--- src/rtl/sqrt_pkg.sv ---
// Shared definitions for the square-root datapath: word layout, FSM states and
// the index-to-slice placement used by both the input and output stages.
package sqrt_pkg;
  localparam int DATAIN    = 256;
  localparam int DWORD     = 48;
  localparam int NWORDS    = 6;
  localparam int TAG_W     = 3;
  localparam int PAYLOAD_W = 44;
  localparam int EXT_W     = NWORDS * PAYLOAD_W;

  localparam logic TYPE_RAD = 1'b0;
  localparam logic TYPE_REM = 1'b1;

  typedef enum logic [1:0] {COLLECT, FIRE, WAIT_END} sqrt_state_e;

  // Six 44-bit payloads span 264 bits; the low 8 bits of the last payload fall off the end.
  function automatic logic [DATAIN-1:0] place_word(input logic [DATAIN-1:0] cur,
                                                   input logic [TAG_W-1:0]  idx,
                                                   input logic [PAYLOAD_W-1:0] pl);
    logic [EXT_W-1:0] ext;
    ext = {cur, {(EXT_W-DATAIN){1'b0}}};
    for (int i = 1; i <= NWORDS; i++)
      if (idx == TAG_W'(i)) ext[(NWORDS-i)*PAYLOAD_W +: PAYLOAD_W] = pl;
    return ext[EXT_W-1 -: DATAIN];
  endfunction
endpackage

--- src/rtl/din_if.sv ---
// Host-FIFO / square-root-core side signals of the input deserializer.
interface din_if;
  logic [sqrt_pkg::DWORD-1:0]  rdata;
  logic                        empty;
  logic                        rden;
  logic                        calcend;
  logic [sqrt_pkg::DATAIN-1:0] datain;
  logic                        calcstart;
  logic                        fmt_err;
  logic                        busy;

  modport master (output rdata, empty, calcend,
                  input  rden, datain, calcstart, fmt_err, busy);
  modport slave  (input  rdata, empty, calcend,
                  output rden, datain, calcstart, fmt_err, busy);
endinterface

--- src/rtl/din.sv ---
// Input deserializer: reassembles six tagged FIFO words into a radicand, starts
// the core, then blocks until the core's result emission has finished.
module din
  import sqrt_pkg::*;
#(
  parameter int HOLD = 8
) (
  input logic  clk,
  input logic  rst,
  din_if.slave bus
);
  localparam int HCW = $clog2(HOLD + 1);

  sqrt_state_e       state_q, state_d;
  logic [TAG_W-1:0]  exp_q, exp_d;
  logic              pend_q, pend_d;
  logic              busy_q, busy_d;
  logic              seen_q, seen_d;
  logic [HCW-1:0]    hold_q, hold_d;
  logic [DATAIN-1:0] datain_q, datain_d;
  logic              rden, calcstart, fmt_err;

  logic [TAG_W-1:0]     tag;
  logic                 typ;
  logic [PAYLOAD_W-1:0] pl;
  logic                 bad;

  assign tag = bus.rdata[DWORD-1 -: TAG_W];
  assign typ = bus.rdata[PAYLOAD_W];
  assign pl  = bus.rdata[PAYLOAD_W-1:0];
  assign bad = (typ != TYPE_RAD) || (tag == '0) || (tag > TAG_W'(NWORDS));

  always_comb begin
    state_d   = state_q;
    exp_d     = exp_q;
    busy_d    = busy_q;
    seen_d    = seen_q;
    hold_d    = hold_q;
    datain_d  = datain_q;
    pend_d    = 1'b0;
    rden      = 1'b0;
    calcstart = 1'b0;
    fmt_err   = 1'b0;
    case (state_q)
      COLLECT: begin
        // One outstanding read; the word arrives while pend_q is high.
        rden   = !bus.empty && !pend_q && !rst;
        pend_d = rden;
        if (pend_q) begin
          if (bad) begin
            fmt_err = 1'b1;
            exp_d   = TAG_W'(1);
            busy_d  = 1'b0;
          end else if (tag == exp_q) begin
            datain_d = place_word(datain_q, tag, pl);
            busy_d   = 1'b1;
            if (tag == TAG_W'(NWORDS)) begin
              state_d = FIRE;
              exp_d   = TAG_W'(1);
            end else begin
              exp_d = exp_q + 1'b1;
            end
          end else if (tag == TAG_W'(1)) begin
            fmt_err  = 1'b1;
            datain_d = place_word(datain_q, TAG_W'(1), pl);
            exp_d    = TAG_W'(2);
            busy_d   = 1'b1;
          end else begin
            fmt_err = 1'b1;
            exp_d   = TAG_W'(1);
            busy_d  = 1'b0;
          end
        end
      end
      FIRE: begin
        calcstart = 1'b1;
        state_d   = WAIT_END;
        hold_d    = '0;
        seen_d    = 1'b0;
      end
      WAIT_END: begin
        // calcend counts only once it has been low here, so a stale high is ignored.
        if (!bus.calcend) begin
          hold_d = '0;
          seen_d = 1'b1;
        end else if (seen_q) begin
          if (hold_q == HCW'(HOLD - 1)) begin
            state_d = COLLECT;
            busy_d  = 1'b0;
            exp_d   = TAG_W'(1);
            hold_d  = '0;
          end else begin
            hold_d = hold_q + 1'b1;
          end
        end
      end
      default: state_d = COLLECT;
    endcase
  end

  always_ff @(posedge clk) begin
    if (rst) begin
      state_q  <= COLLECT;
      exp_q    <= TAG_W'(1);
      pend_q   <= 1'b0;
      busy_q   <= 1'b0;
      seen_q   <= 1'b0;
      hold_q   <= '0;
      datain_q <= '0;
    end else begin
      state_q  <= state_d;
      exp_q    <= exp_d;
      pend_q   <= pend_d;
      busy_q   <= busy_d;
      seen_q   <= seen_d;
      hold_q   <= hold_d;
      datain_q <= datain_d;
    end
  end

  assign bus.rden      = rden;
  assign bus.calcstart = calcstart;
  assign bus.fmt_err   = fmt_err;
  assign bus.busy      = busy_q;
  assign bus.datain    = datain_q;
endmodule

--- src/flat_wrapper.sv ---
// flat-port wrapper written by rule: the top's interface ports become plain ports
module din_flat import sqrt_pkg::*;
#(
  parameter int HOLD = 8
)
  (clk, rst, bus_rdata, bus_empty, bus_calcend, bus_rden, bus_datain, bus_calcstart, bus_fmt_err, bus_busy);
  din_if bus_i ();
  input logic clk;
  input logic rst;
  input wire logic [$bits(bus_i.rdata)-1:0] bus_rdata;
  input wire logic [$bits(bus_i.empty)-1:0] bus_empty;
  input wire logic [$bits(bus_i.calcend)-1:0] bus_calcend;
  output wire logic [$bits(bus_i.rden)-1:0] bus_rden;
  output wire logic [$bits(bus_i.datain)-1:0] bus_datain;
  output wire logic [$bits(bus_i.calcstart)-1:0] bus_calcstart;
  output wire logic [$bits(bus_i.fmt_err)-1:0] bus_fmt_err;
  output wire logic [$bits(bus_i.busy)-1:0] bus_busy;
  assign bus_i.rdata = bus_rdata;
  assign bus_i.empty = bus_empty;
  assign bus_i.calcend = bus_calcend;
  assign bus_rden = bus_i.rden;
  assign bus_datain = bus_i.datain;
  assign bus_calcstart = bus_i.calcstart;
  assign bus_fmt_err = bus_i.fmt_err;
  assign bus_busy = bus_i.busy;
  din #(.HOLD(HOLD)) u_core (.clk(clk), .rst(rst), .bus(bus_i));
endmodule
--- config.mk ---
export PLATFORM = asap7
export DESIGN_NAME = din_flat
export DESIGN_NICKNAME = d
export VERILOG_FILES = /design/src/rtl/sqrt_pkg.sv /design/src/rtl/din_if.sv /design/src/rtl/din.sv /design/src/flat_wrapper.sv
export SDC_FILE = /design/constraint.sdc
export NUM_CORES = 1
export LEC_CHECK = 0
export ABC_CLOCK_PERIOD_IN_PS = 450
export BUFFER_PORTS_ARGS = -buffer_cell BUFx2_ASAP7_75t_R
export CORE_MARGIN = 1
export CORE_UTILIZATION = 32
export CORNER = BC
export CTS_BUF_LIST = BUFx4_ASAP7_75t_R BUFx8_ASAP7_75t_R BUFx16f_ASAP7_75t_R
export DETAILED_ROUTE_END_ITERATION = 10
export PLACE_DENSITY = 0.61
export REMOVE_ABC_BUFFERS = 1
export SLEW_MARGIN = 5
export SYNTH_ARGS = -nofsm -noshare
export SYNTH_HDL_FRONTEND = slang
export SYNTH_SLANG_ARGS = --single-unit
export TNS_END_PERCENT = 50
--- constraint.sdc ---
# times in ps, capacitances in fF
create_clock -name clk -period 450 [get_ports clk]
set_input_delay 45 -clock clk [delete_from_list [all_inputs] [get_ports clk]]
set_output_delay 45 -clock clk [all_outputs]
set_load 5 [all_outputs]
==> results of run 1 <==
[per-stage QoR]
stage | util (%) | total power [mW]
6_report | 37.9 | 1.67
3_3_place_gp | 36.4 | 1.00
5_1_grt | 37.9 | 1.71
4_1_cts | 37.8 | 1.68
3_5_place_dp | 36.4 | 1.00
2_1_floorplan | - | 0.968
[Yosys cell counts, drive strengths merged, types with 3 or more instances]
cell type / number / area [sq um]
OAI21: 4 / 0.467
AO21: 8 / 0.700
OR3: 8 / 0.700
OR5: 4 / 0.467
OA21: 4 / 0.408
NAND2: 260 / 22.7
AND4: 3 / 0.306
NOR2: 8 / 0.700
XNOR2: 3 / 0.496
AND5: 3 / 0.350
INV: 272 / 11.9
AOI21: 3 / 0.350
AND2: 3 / 0.262
OA211: 256 / 29.9
AND3: 3 / 0.262
BUF: 91 / 9.48
DFFHQN: 268 / 78.1
[state kept, by name, summed over array words and instances (netlist names)]
register           count
u_core.bus.datain    256
u_core.hold_q          4
u_core.exp_q           3
u_core.state_q         2
u_core.bus.busy        1
u_core.pend_q          1
u_core.seen_q          1
[metal layers]
layer | vias up | GRT usage [%] | share of wire, %
M1 | 4400 | - | -
M2 | 6082 | 17.9 | 42
M3 | 715 | 13.5 | 44
M4 | 181 | 2.75 | 10
M5 | 0 | 1.82 | 3.8
M6 | 0 | 0 | 0
M7 | - | 0 | 0
[cells by family (layout without fill, tap and decap cells)]
logic type | after synthesis | after routing | synth area share (%)
AND/OR/NAND/NOR | 298 | 298 | 16.7
XOR/XNOR | 4 | 4 | 0.413
flip-flops | 268 | 268 | 49.2
AO/OA/AOI/OAI | 278 | 278 | 20.2
buffers and inverters | 363 | 643 | 13.5
[critical path, cell delays in order, from the launching register on]
cell and delay [ps]:
DFFHQNx1 61, INVx1 22, OR4x1 42, OR5x2 81, BUFx3 49, NAND2x1 13, OA211x2 21
[power groups by stage]
stage | Sequential (mW) | Combinational, mW | Clock (mW)
2_1_floorplan | 0.936 | 0.0326 | 0
3_3_place_gp | 0.936 | 0.0644 | 0
3_5_place_dp | 0.936 | 0.0647 | 0
4_1_cts | 0.907 | 0.0662 | 0.709
5_1_grt | 0.904 | 0.0703 | 0.736
6_report | 0.906 | 0.0667 | 0.701
[cell type report]
type / instances / area share (%)
well taps: 164 / 2.56
clock inverters: 6 / 0.391
inverters: 272 / 6.40
flip-flops and latches: 268 / 41.9
clock buffers: 22 / 3.12
multi-input cells: 580 / 31.8
repair buffers: 343 / 13.8
[worst min path at each step]
stage	slack, ps	endpoint	depth (start not counted)
floorplan	37	u_core.hold_q[3]$_SDFFE_PP0P_	1
global placement	39	u_core.hold_q[2]$_SDFFE_PP0P_	1
detailed placement	39	u_core.hold_q[3]$_SDFFE_PP0P_	1
CTS	0.2	u_core.bus.datain[16]$_SDFFE_PP0P_	2
global route	0.005	u_core.bus.datain[114]$_SDFFE_PP0P_	2
finish	4	u_core.bus.datain[114]$_SDFFE_PP0P_	2
==> impl_results.md, run 1 <==
- Crit path to: u_core.bus.datain[200]$_SDFFE_PP0P_
- CTS sink cnt: around 270
- CTS H-Tree Depth: 1
- Root Driver: BUFx8
- Residual DRC: 0
- Inserted Diodes: 0
- Row count: 82
- Die height: 24.3 microns
- Total grt overflow: 0
- Avg WL per Cell: between 2 and 2.5 microns
- Worst hold path type: input port to register
- R2R depth: 6
- Status: finished clean
- Multi-input logic area: 59.4 sq um
- WL M3: 1620 microns
- Hold path startpoint: bus_rdata[34]
- CP Capture Type: register
- Final Hold Viols: 0
- CTS tree: built
- Routed WL: 3710 microns
- PnR worst setup slack: 125 ps
- Cells after synthesis: around 1200
- Critical Path RT: 504 ps
- Clock share of power: 41.9%
- Clock latency on the worst-skew pair: 65 ps
- Endpoints failing setup: 0
- Placed cell count: 1615
- Post-synth cell types: 29
- Reg2reg start: u_core.state_q[0]$_SDFFE_PP0P_
- Area occupied by registers: ~80 sq um
- Flop pwr share: 54.1%
- Clk_skew: 6.82 ps
- Vias per std cell: 6.87
- Die area: 590 sq um
- Most common cell after layout, fill and taps aside: BUFx2
- Largest net degree at the start of global routing: ~110
- Reg2reg setup slack: between 100 and 150 ps
- Peak Freq: 3.08 GHz
- Placed Instance Area: about 180 sq um
- RR Endpoint: u_core.bus.datain[200]$_SDFFE_PP0P_
- Design area: ~190 sq um
- Worst vdd ir: 3.47 mV
- Fraction of layout instances using a drive strength above 1: around 43%
- Worst-margin pin slew: 304 ps
- Fin. max-slew vios: 0
- Crit share post-route: between 70 and 80%
- Die X: approximately 24 microns
- CP startpoint kind: register
- Hold_buf cts: 7
- M2 wire length: 1570 microns
- Setup repair bufs after CTS: 0
- Main synth FF type: DFFHQNx1
- DR WL M4: about 370 microns
- Syn Area/Cell: 0.131 sq um
- DP Worst Slack: 126 ps
- Max-Cap Viols: 0
- Vias in the first global route: between 10000 and 15000
- Critical path type: register to register
- Worst-path maximum fanout: 34
- Crit path DAT: around 380 ps
- Num CTS Buffers: 16
- IO Pins: 312
- Syn. warnings: 1
- Net load switching power: 0.378 mW
- Worst-path clk slew: roughly 16 ps
- Final nets: 1533
- First-pass GRT wire length: 5650 microns
- Async SR Flop Fraction: 0%
- Longest Clk Path Bufs: 3
- Commonest non-fill, non-tap cells in the layout: BUFx2, INVx1, DFFHQNx1
- Pleak: between 100 and 150 nW
- Total core area: around 500 sq um
- Internal power: about 1.3 mW
- Via count: around 11000
- Gr usage total: 7.32%
- Sw frac: 22.6%
- Crit path time final: between 300 and 400 ps
- Fillers: approximately 2300
- Post-cts sizing count: 0
- Routability cong.: ~0.55
- Seq/Total Area, Yosys: 49.2%
- Comb power frac: under 10%
- Area Overhead vs Synth: 17.4%
- Post-DP HPWL: roughly 2600 microns
- Antenna-violating nets left: 0
- Unrepaired setup endpoints after global routing: false
- FF+latch count, synth: 268
- Setup_tns: 0 ps
- Worst setup path start: u_core.state_q[0]$_SDFFE_PP0P_
- Power per Cell Area: between 8000 and 9000 mW/mm^2
- Fin Hold WS: 4.31 ps
- Max_slew headroom: 4.93%
- Number of buffers inserted by port buffering: 311
- Layout Cells excl Fill: roughly 1700
- Syn Std Cell Area: 159 sq um
- TritonRoute pass-1 iters: 3
- Initial DRC Count: 269
- Initial Util: 32.2%
Note: power is estimated with default switching activity, not from simulation.
==> run 2, diff against run 1 <==
ABC_CLOCK_PERIOD_IN_PS = 270   (was 450)
PLACE_DENSITY = 0.63   (was 0.61)
clock period = 270 ps   (was 450 ps; I/O delays follow)
==> impl_results.md, run 2 (same netlist as run 1, synthesis figures left out) <==
- Worst-path maximum fanout: 9
- Initial DRC Count: between 200 and 300
- Max-Cap Viols: 0
- Power per Cell Area: 14200 mW/mm^2
- Routed WL: 3980 microns
- Root Driver: BUFx8
- Die area: 590 sq um
- Routability cong.: 0.547
- Status: finished clean
- Placed cell count: 1657
- R2R depth: 6
- Longest Clk Path Bufs: 3
- IO Pins: approximately 310
- Antenna-violating nets left: 0
- Unrepaired setup endpoints after global routing: false
- Peak Freq: 3.95 GHz
- Pleak: 134 nW
- Critical path type: register to output pin
- Crit share post-route: 93.8%
- Worst vdd ir: about 5.6 mV
- Worst hold path type: input port to register
- Row count: ~80
- Num CTS Buffers: 16
- Initial Util: 32.2%
- TritonRoute pass-1 iters: 4
- CP startpoint kind: register
- Reg2reg setup slack: 19 ps
- Largest net degree at the start of global routing: 63
- Crit path to: bus_fmt_err
- RR Endpoint: u_core.bus.datain[175]$_SDFFE_PP0P_
- Die height: between 20 and 25 microns
- Vias per std cell: 6.67
- Total core area: 493 sq um
- Max_slew headroom: around three fifths
- Fraction of layout instances using a drive strength above 1: 48.1%
- Area Overhead vs Synth: 24.5%
- Residual DRC: 0
- Crit path DAT: 226 ps
- Worst-margin pin slew: between 100 and 150 ps
- Reg2reg start: u_core.exp_q[1]$_SDFFE_PP0P_
- Critical Path RT: 243 ps
- Inserted Diodes: 0
- Commonest non-fill, non-tap cells in the layout: BUFx2, INVx1, DFFHQNx1
- Crit path time final: about 250 ps
- Layout Cells excl Fill: roughly 1800
- Gr usage total: between 7 and 8%
- Fillers: 2301
- Largest register FFs: 256
- CP Capture Type: output pin
- Post-DP HPWL: around 2800 microns
- Clk_skew: roughly 6.3 ps
- Avg WL per Cell: 2.23 microns
- Most common cell after layout, fill and taps aside: BUFx2
- Via count: 11920
- Number of buffers inserted by port buffering: approximately 310
- Fin. max-slew vios: 0
- First-pass GRT wire length: 6050 microns
- Final nets: 1666
- CTS H-Tree Depth: 1
- Die X: 24.3 microns
- Worst setup path start: u_core.exp_q[1]$_SDFFE_PP0P_
- Utilization after layout: about two fifths
- Clock latency on the worst-skew pair: 65 ps
- CTS tree: built
- Total grt overflow: 0
- CTS sink cnt: 268
- Worst-path clk slew: 14 ps
- Endpoints failing setup: 0
- Vias in the first global route: around 11000
- Final Hold Viols: 0
run 2: cell types whose count changed in the layout (fill, tap and decap cells not counted):
cell | previous run | this run
BUFx2 | 323 | 413
BUFx3 | 13 | 42
BUFx6f | 7 | 21
BUFx4 | 3 | 1
INVx3 | 2 | 4
BUFx16f | 15 | 14
BUFx8 | 4 | 5
CKINVDCx12 | 1 | 0
CKINVDCx5p33 | 0 | 1
CKINVDCx9p33 | 0 | 1
INVx2 | 4 | 3
OR3x1 | 6 | 5
OR3x2 | 2 | 3
run 2: power by group:
| part | internal, mW | leakage [nW] | switching (mW) |
|---|---|---|---|
| combinational | 0.0643 | 83.6 | 0.0815 |
| sequential | 1.50 | 44.2 | 0.00430 |
| clock | 0.585 | 5.95 | 0.561 |
| total | 2.15 | 134 | 0.646 |
run 2: how the worst min path moves through the flow:
stage	from	slack [ps]	endpoint	depth (start not counted)
floorplan	rst	22	u_core.bus.datain[101]$_SDFFE_PP0P_	1
global placement	u_core.hold_q[2]$_SDFFE_PP0P_	39	u_core.hold_q[2]$_SDFFE_PP0P_	1
detailed placement	u_core.hold_q[2]$_SDFFE_PP0P_	39	u_core.hold_q[2]$_SDFFE_PP0P_	1
CTS	bus_empty	1	u_core.pend_q$_SDFF_PP0_	5
global route	bus_rdata[29]	2	u_core.bus.datain[153]$_SDFFE_PP0P_	3
finish	bus_rdata[29]	5	u_core.bus.datain[153]$_SDFFE_PP0P_	3
run 2: layer usage:
layer	track usage, %	wire length, microns	up-vias	part of all wire, %
M1	-	-	4665	-
M2	18.8	1630	6354	41
M3	15.2	1830	715	46
M4	2.53	364	186	9.1
M5	2.09	160	0	4.0
M6	0	0	0	0
M7	0	0	-	0
run 2: metrics by stage:
stage	total power, mW	instance area (sq um)	setup slack (ps)	setup TNS, ps	hold slack [ps]
floorplan	1.61	149	-181	-44914	21.7
global placement	1.67	184	18.4	0	39.0
detailed placement	1.67	184	17.0	0	39.1
CTS	2.82	198	0.828	0	1.13
global route	2.86	198	8.40	0	2.10
finish	2.80	198	16.8	0	5.24
run 2: final cells by class:
| cell class | count | area [sq um] | area share [%] |
|---|---|---|---|
| flip-flops and latches | 268 | 78.1 | 39.5 |
| inverters | 272 | 11.9 | 6.04 |
| clock inverters | 8 | 1.17 | 0.590 |
| clock buffers | 20 | 5.47 | 2.76 |
| repair buffers | 476 | 36.8 | 18.6 |
| multi-input cells | 580 | 59.4 | 30.0 |
| well taps | 164 | 4.78 | 2.42 |
run 2: timing repair:
item,CTS,global route
setup buffers,1,0
hold buffers,102,1
setup endpoints to repair,1,1
resized for setup,2,0
endpoints found under the hold margin,266,1
run 2: critical path, cell delays in order (launching register included):
cell	delay, ps
DFFHQNx1	41
XNOR2x2	27
OR3x2	35
NOR3x1	15
INVx1	11
AND3x1	14
BUFx3	17
==> run 3, diff against run 2 <==
CORE_UTILIZATION = 45   (was 32)
PLACE_DENSITY = 0.8   (was 0.63)
==> impl_results.md, run 3 (same netlist as run 1, synthesis figures left out) <==
- Critical path type: register to register
- CP Capture Type: register
- Critical Path RT: 335 ps
- Unrepaired setup endpoints after global routing: false
- WL M3: 1800 microns
- Final nets: 1735
- Internal power: about 2.3 mW
- Setup_tns: 0 ps
- M2 wire length: 1370 microns
- Peak Freq: 3.74 GHz
- Fraction of layout instances using a drive strength above 1: 50.6%
- Worst vdd ir: about 4.4 mV
- DP Worst Slack: 20.1 ps
- Utilization after layout: 58.0%
- Root Driver: BUFx4
- Antenna-violating nets left: 0
- Die area: 432 sq um
- CTS sink cnt: about 270
- Clock latency on the worst-skew pair: 76 ps
- DR WL M4: 465 microns
- Final Hold Viols: 0
- Pleak: about 140 nW
- Sw frac: 21.0%
- IO Pins: 312
- TritonRoute pass-1 iters: 4
- Inserted Diodes: 0
- Flop pwr share: 51.5%
- Largest register FFs: 256
- Fin Hold WS: 3.54 ps
- Crit share post-route: 99.0%
- Commonest non-fill, non-tap cells in the layout: BUFx2, INVx1, DFFHQNx1
- Worst hold path type: input port to register
- Number of buffers inserted by port buffering: just over 300
- Worst-path clk slew: 13 ps
- Vias in the first global route: 11656
- Die X: roughly 21 microns
- Total grt overflow: 0
- Power per Cell Area: between 10000 and 15000 mW/mm^2
- Total core area: 349 sq um
- Residual DRC: 0
- Most common cell after layout, fill and taps aside: BUFx2
- Routability cong.: about 0.56
- Clock share of power: between 40% and 50%
- Layout Cells excl Fill: about 1800
- Routed WL: approximately 3800 microns
- Fin. max-slew vios: 0
- Placed Instance Area: around 180 sq um
- Num CTS Buffers: 30
- Avg WL per Cell: 2.05 microns
- Clk_skew: 6.04 ps
- Vias per std cell: 6.78
- Crit path time final: about 270 ps
- CTS tree: built
- PnR worst setup slack: 2.78 ps
- CP startpoint kind: register
- Post-DP HPWL: about 2500 microns
- Initial Util: 45.5%
- Placed cell count: 1604
- Area Overhead vs Synth: 27.4%
- Die height: 20.8 microns
- Crit path DAT: 332 ps
- Max_slew headroom: 49.6%
- Design area: about 200 sq um
- Worst-margin pin slew: ~160 ps
- Largest net degree at the start of global routing: 101
- Net load switching power: roughly 0.6 mW
- CTS H-Tree Depth: 1
- Design Power: just under 3 mW
- Gr usage total: 10.1%
- Worst-path maximum fanout: 48
- Via count: 12485
- Comb power frac: under 10%
- First-pass GRT wire length: 5840 microns
- Max-Cap Viols: 0
- Initial DRC Count: between 300 and 400
- Status: finished clean
- Endpoints failing setup: 0
- Longest Clk Path Bufs: 3
- Row count: roughly 70
[run 3: layout make-up]
cell class | count | area [sq um]
Multi-Input combinational cell | 580 | 59.4
Clock buffer | 49 | 7.77
Timing Repair Buffer | 531 | 40.7
Fill cell | 1513 | 147
Tap cell | 138 | 4.02
Clock inverter | 4 | 0.277
Sequential cell | 268 | 78.1
Inverter | 272 | 11.9
[run 3: final timing paths]
kind | from | end | slack (ps) | depth (start not counted)
worst max register to register | u_core.state_q[1]$_SDFFE_PP0P_ | u_core.bus.datain[167]$_SDFFE_PP0P_ | 3 | 7
worst min-delay path | bus_rdata[17] | u_core.bus.datain[229]$_SDFFE_PP0P_ | 4 | 4
worst max-delay path | u_core.state_q[1]$_SDFFE_PP0P_ | u_core.bus.datain[167]$_SDFFE_PP0P_ | 3 | 7
worst min register to register | u_core.hold_q[2]$_SDFFE_PP0P_ | u_core.hold_q[2]$_SDFFE_PP0P_ | 40 | 1
[run 3: critical path: stages (launching register included)]
cell and delay, ps:
DFFHQNx1 42, INVx2 16, OR4x2 41, OR4x2 42
BUFx24 25, NAND2x1 20, OA211x2 22, BUFx2 14
[run 3: power by group through the flow]
stage	clock, mW	sequential [mW]	combinational, mW
after floorplan	0	1.56	0.0544
after global placement	0	1.56	0.106
after detailed placement	0	1.56	0.107
after CTS	1.27	1.51	0.149
after global routing	1.32	1.51	0.162
final	1.27	1.51	0.155
[run 3: timing repair]
action / 4_1_cts / 5_1_grt
setup endpoints to repair: 1 / 4
cloned: 0 / 0
hold endpoints to repair: 267 / 43
pin swaps: 0 / 1
setup buffers: 1 / 2
hold buffers: 174 / 9
resized for setup: 1 / 1
[run 3: layer usage]
| layer | global-route usage, % | vias to the layer above | share of wire, % |
|---|---|---|---|
| M1 | - | 4815 | - |
| M2 | 22.9 | 6575 | 36 |
| M3 | 20.2 | 881 | 48 |
| M4 | 3.61 | 214 | 12 |
| M5 | 2.54 | 0 | 3.9 |
| M6 | 0 | 0 | 0 |
| M7 | 0 | - | 0 |
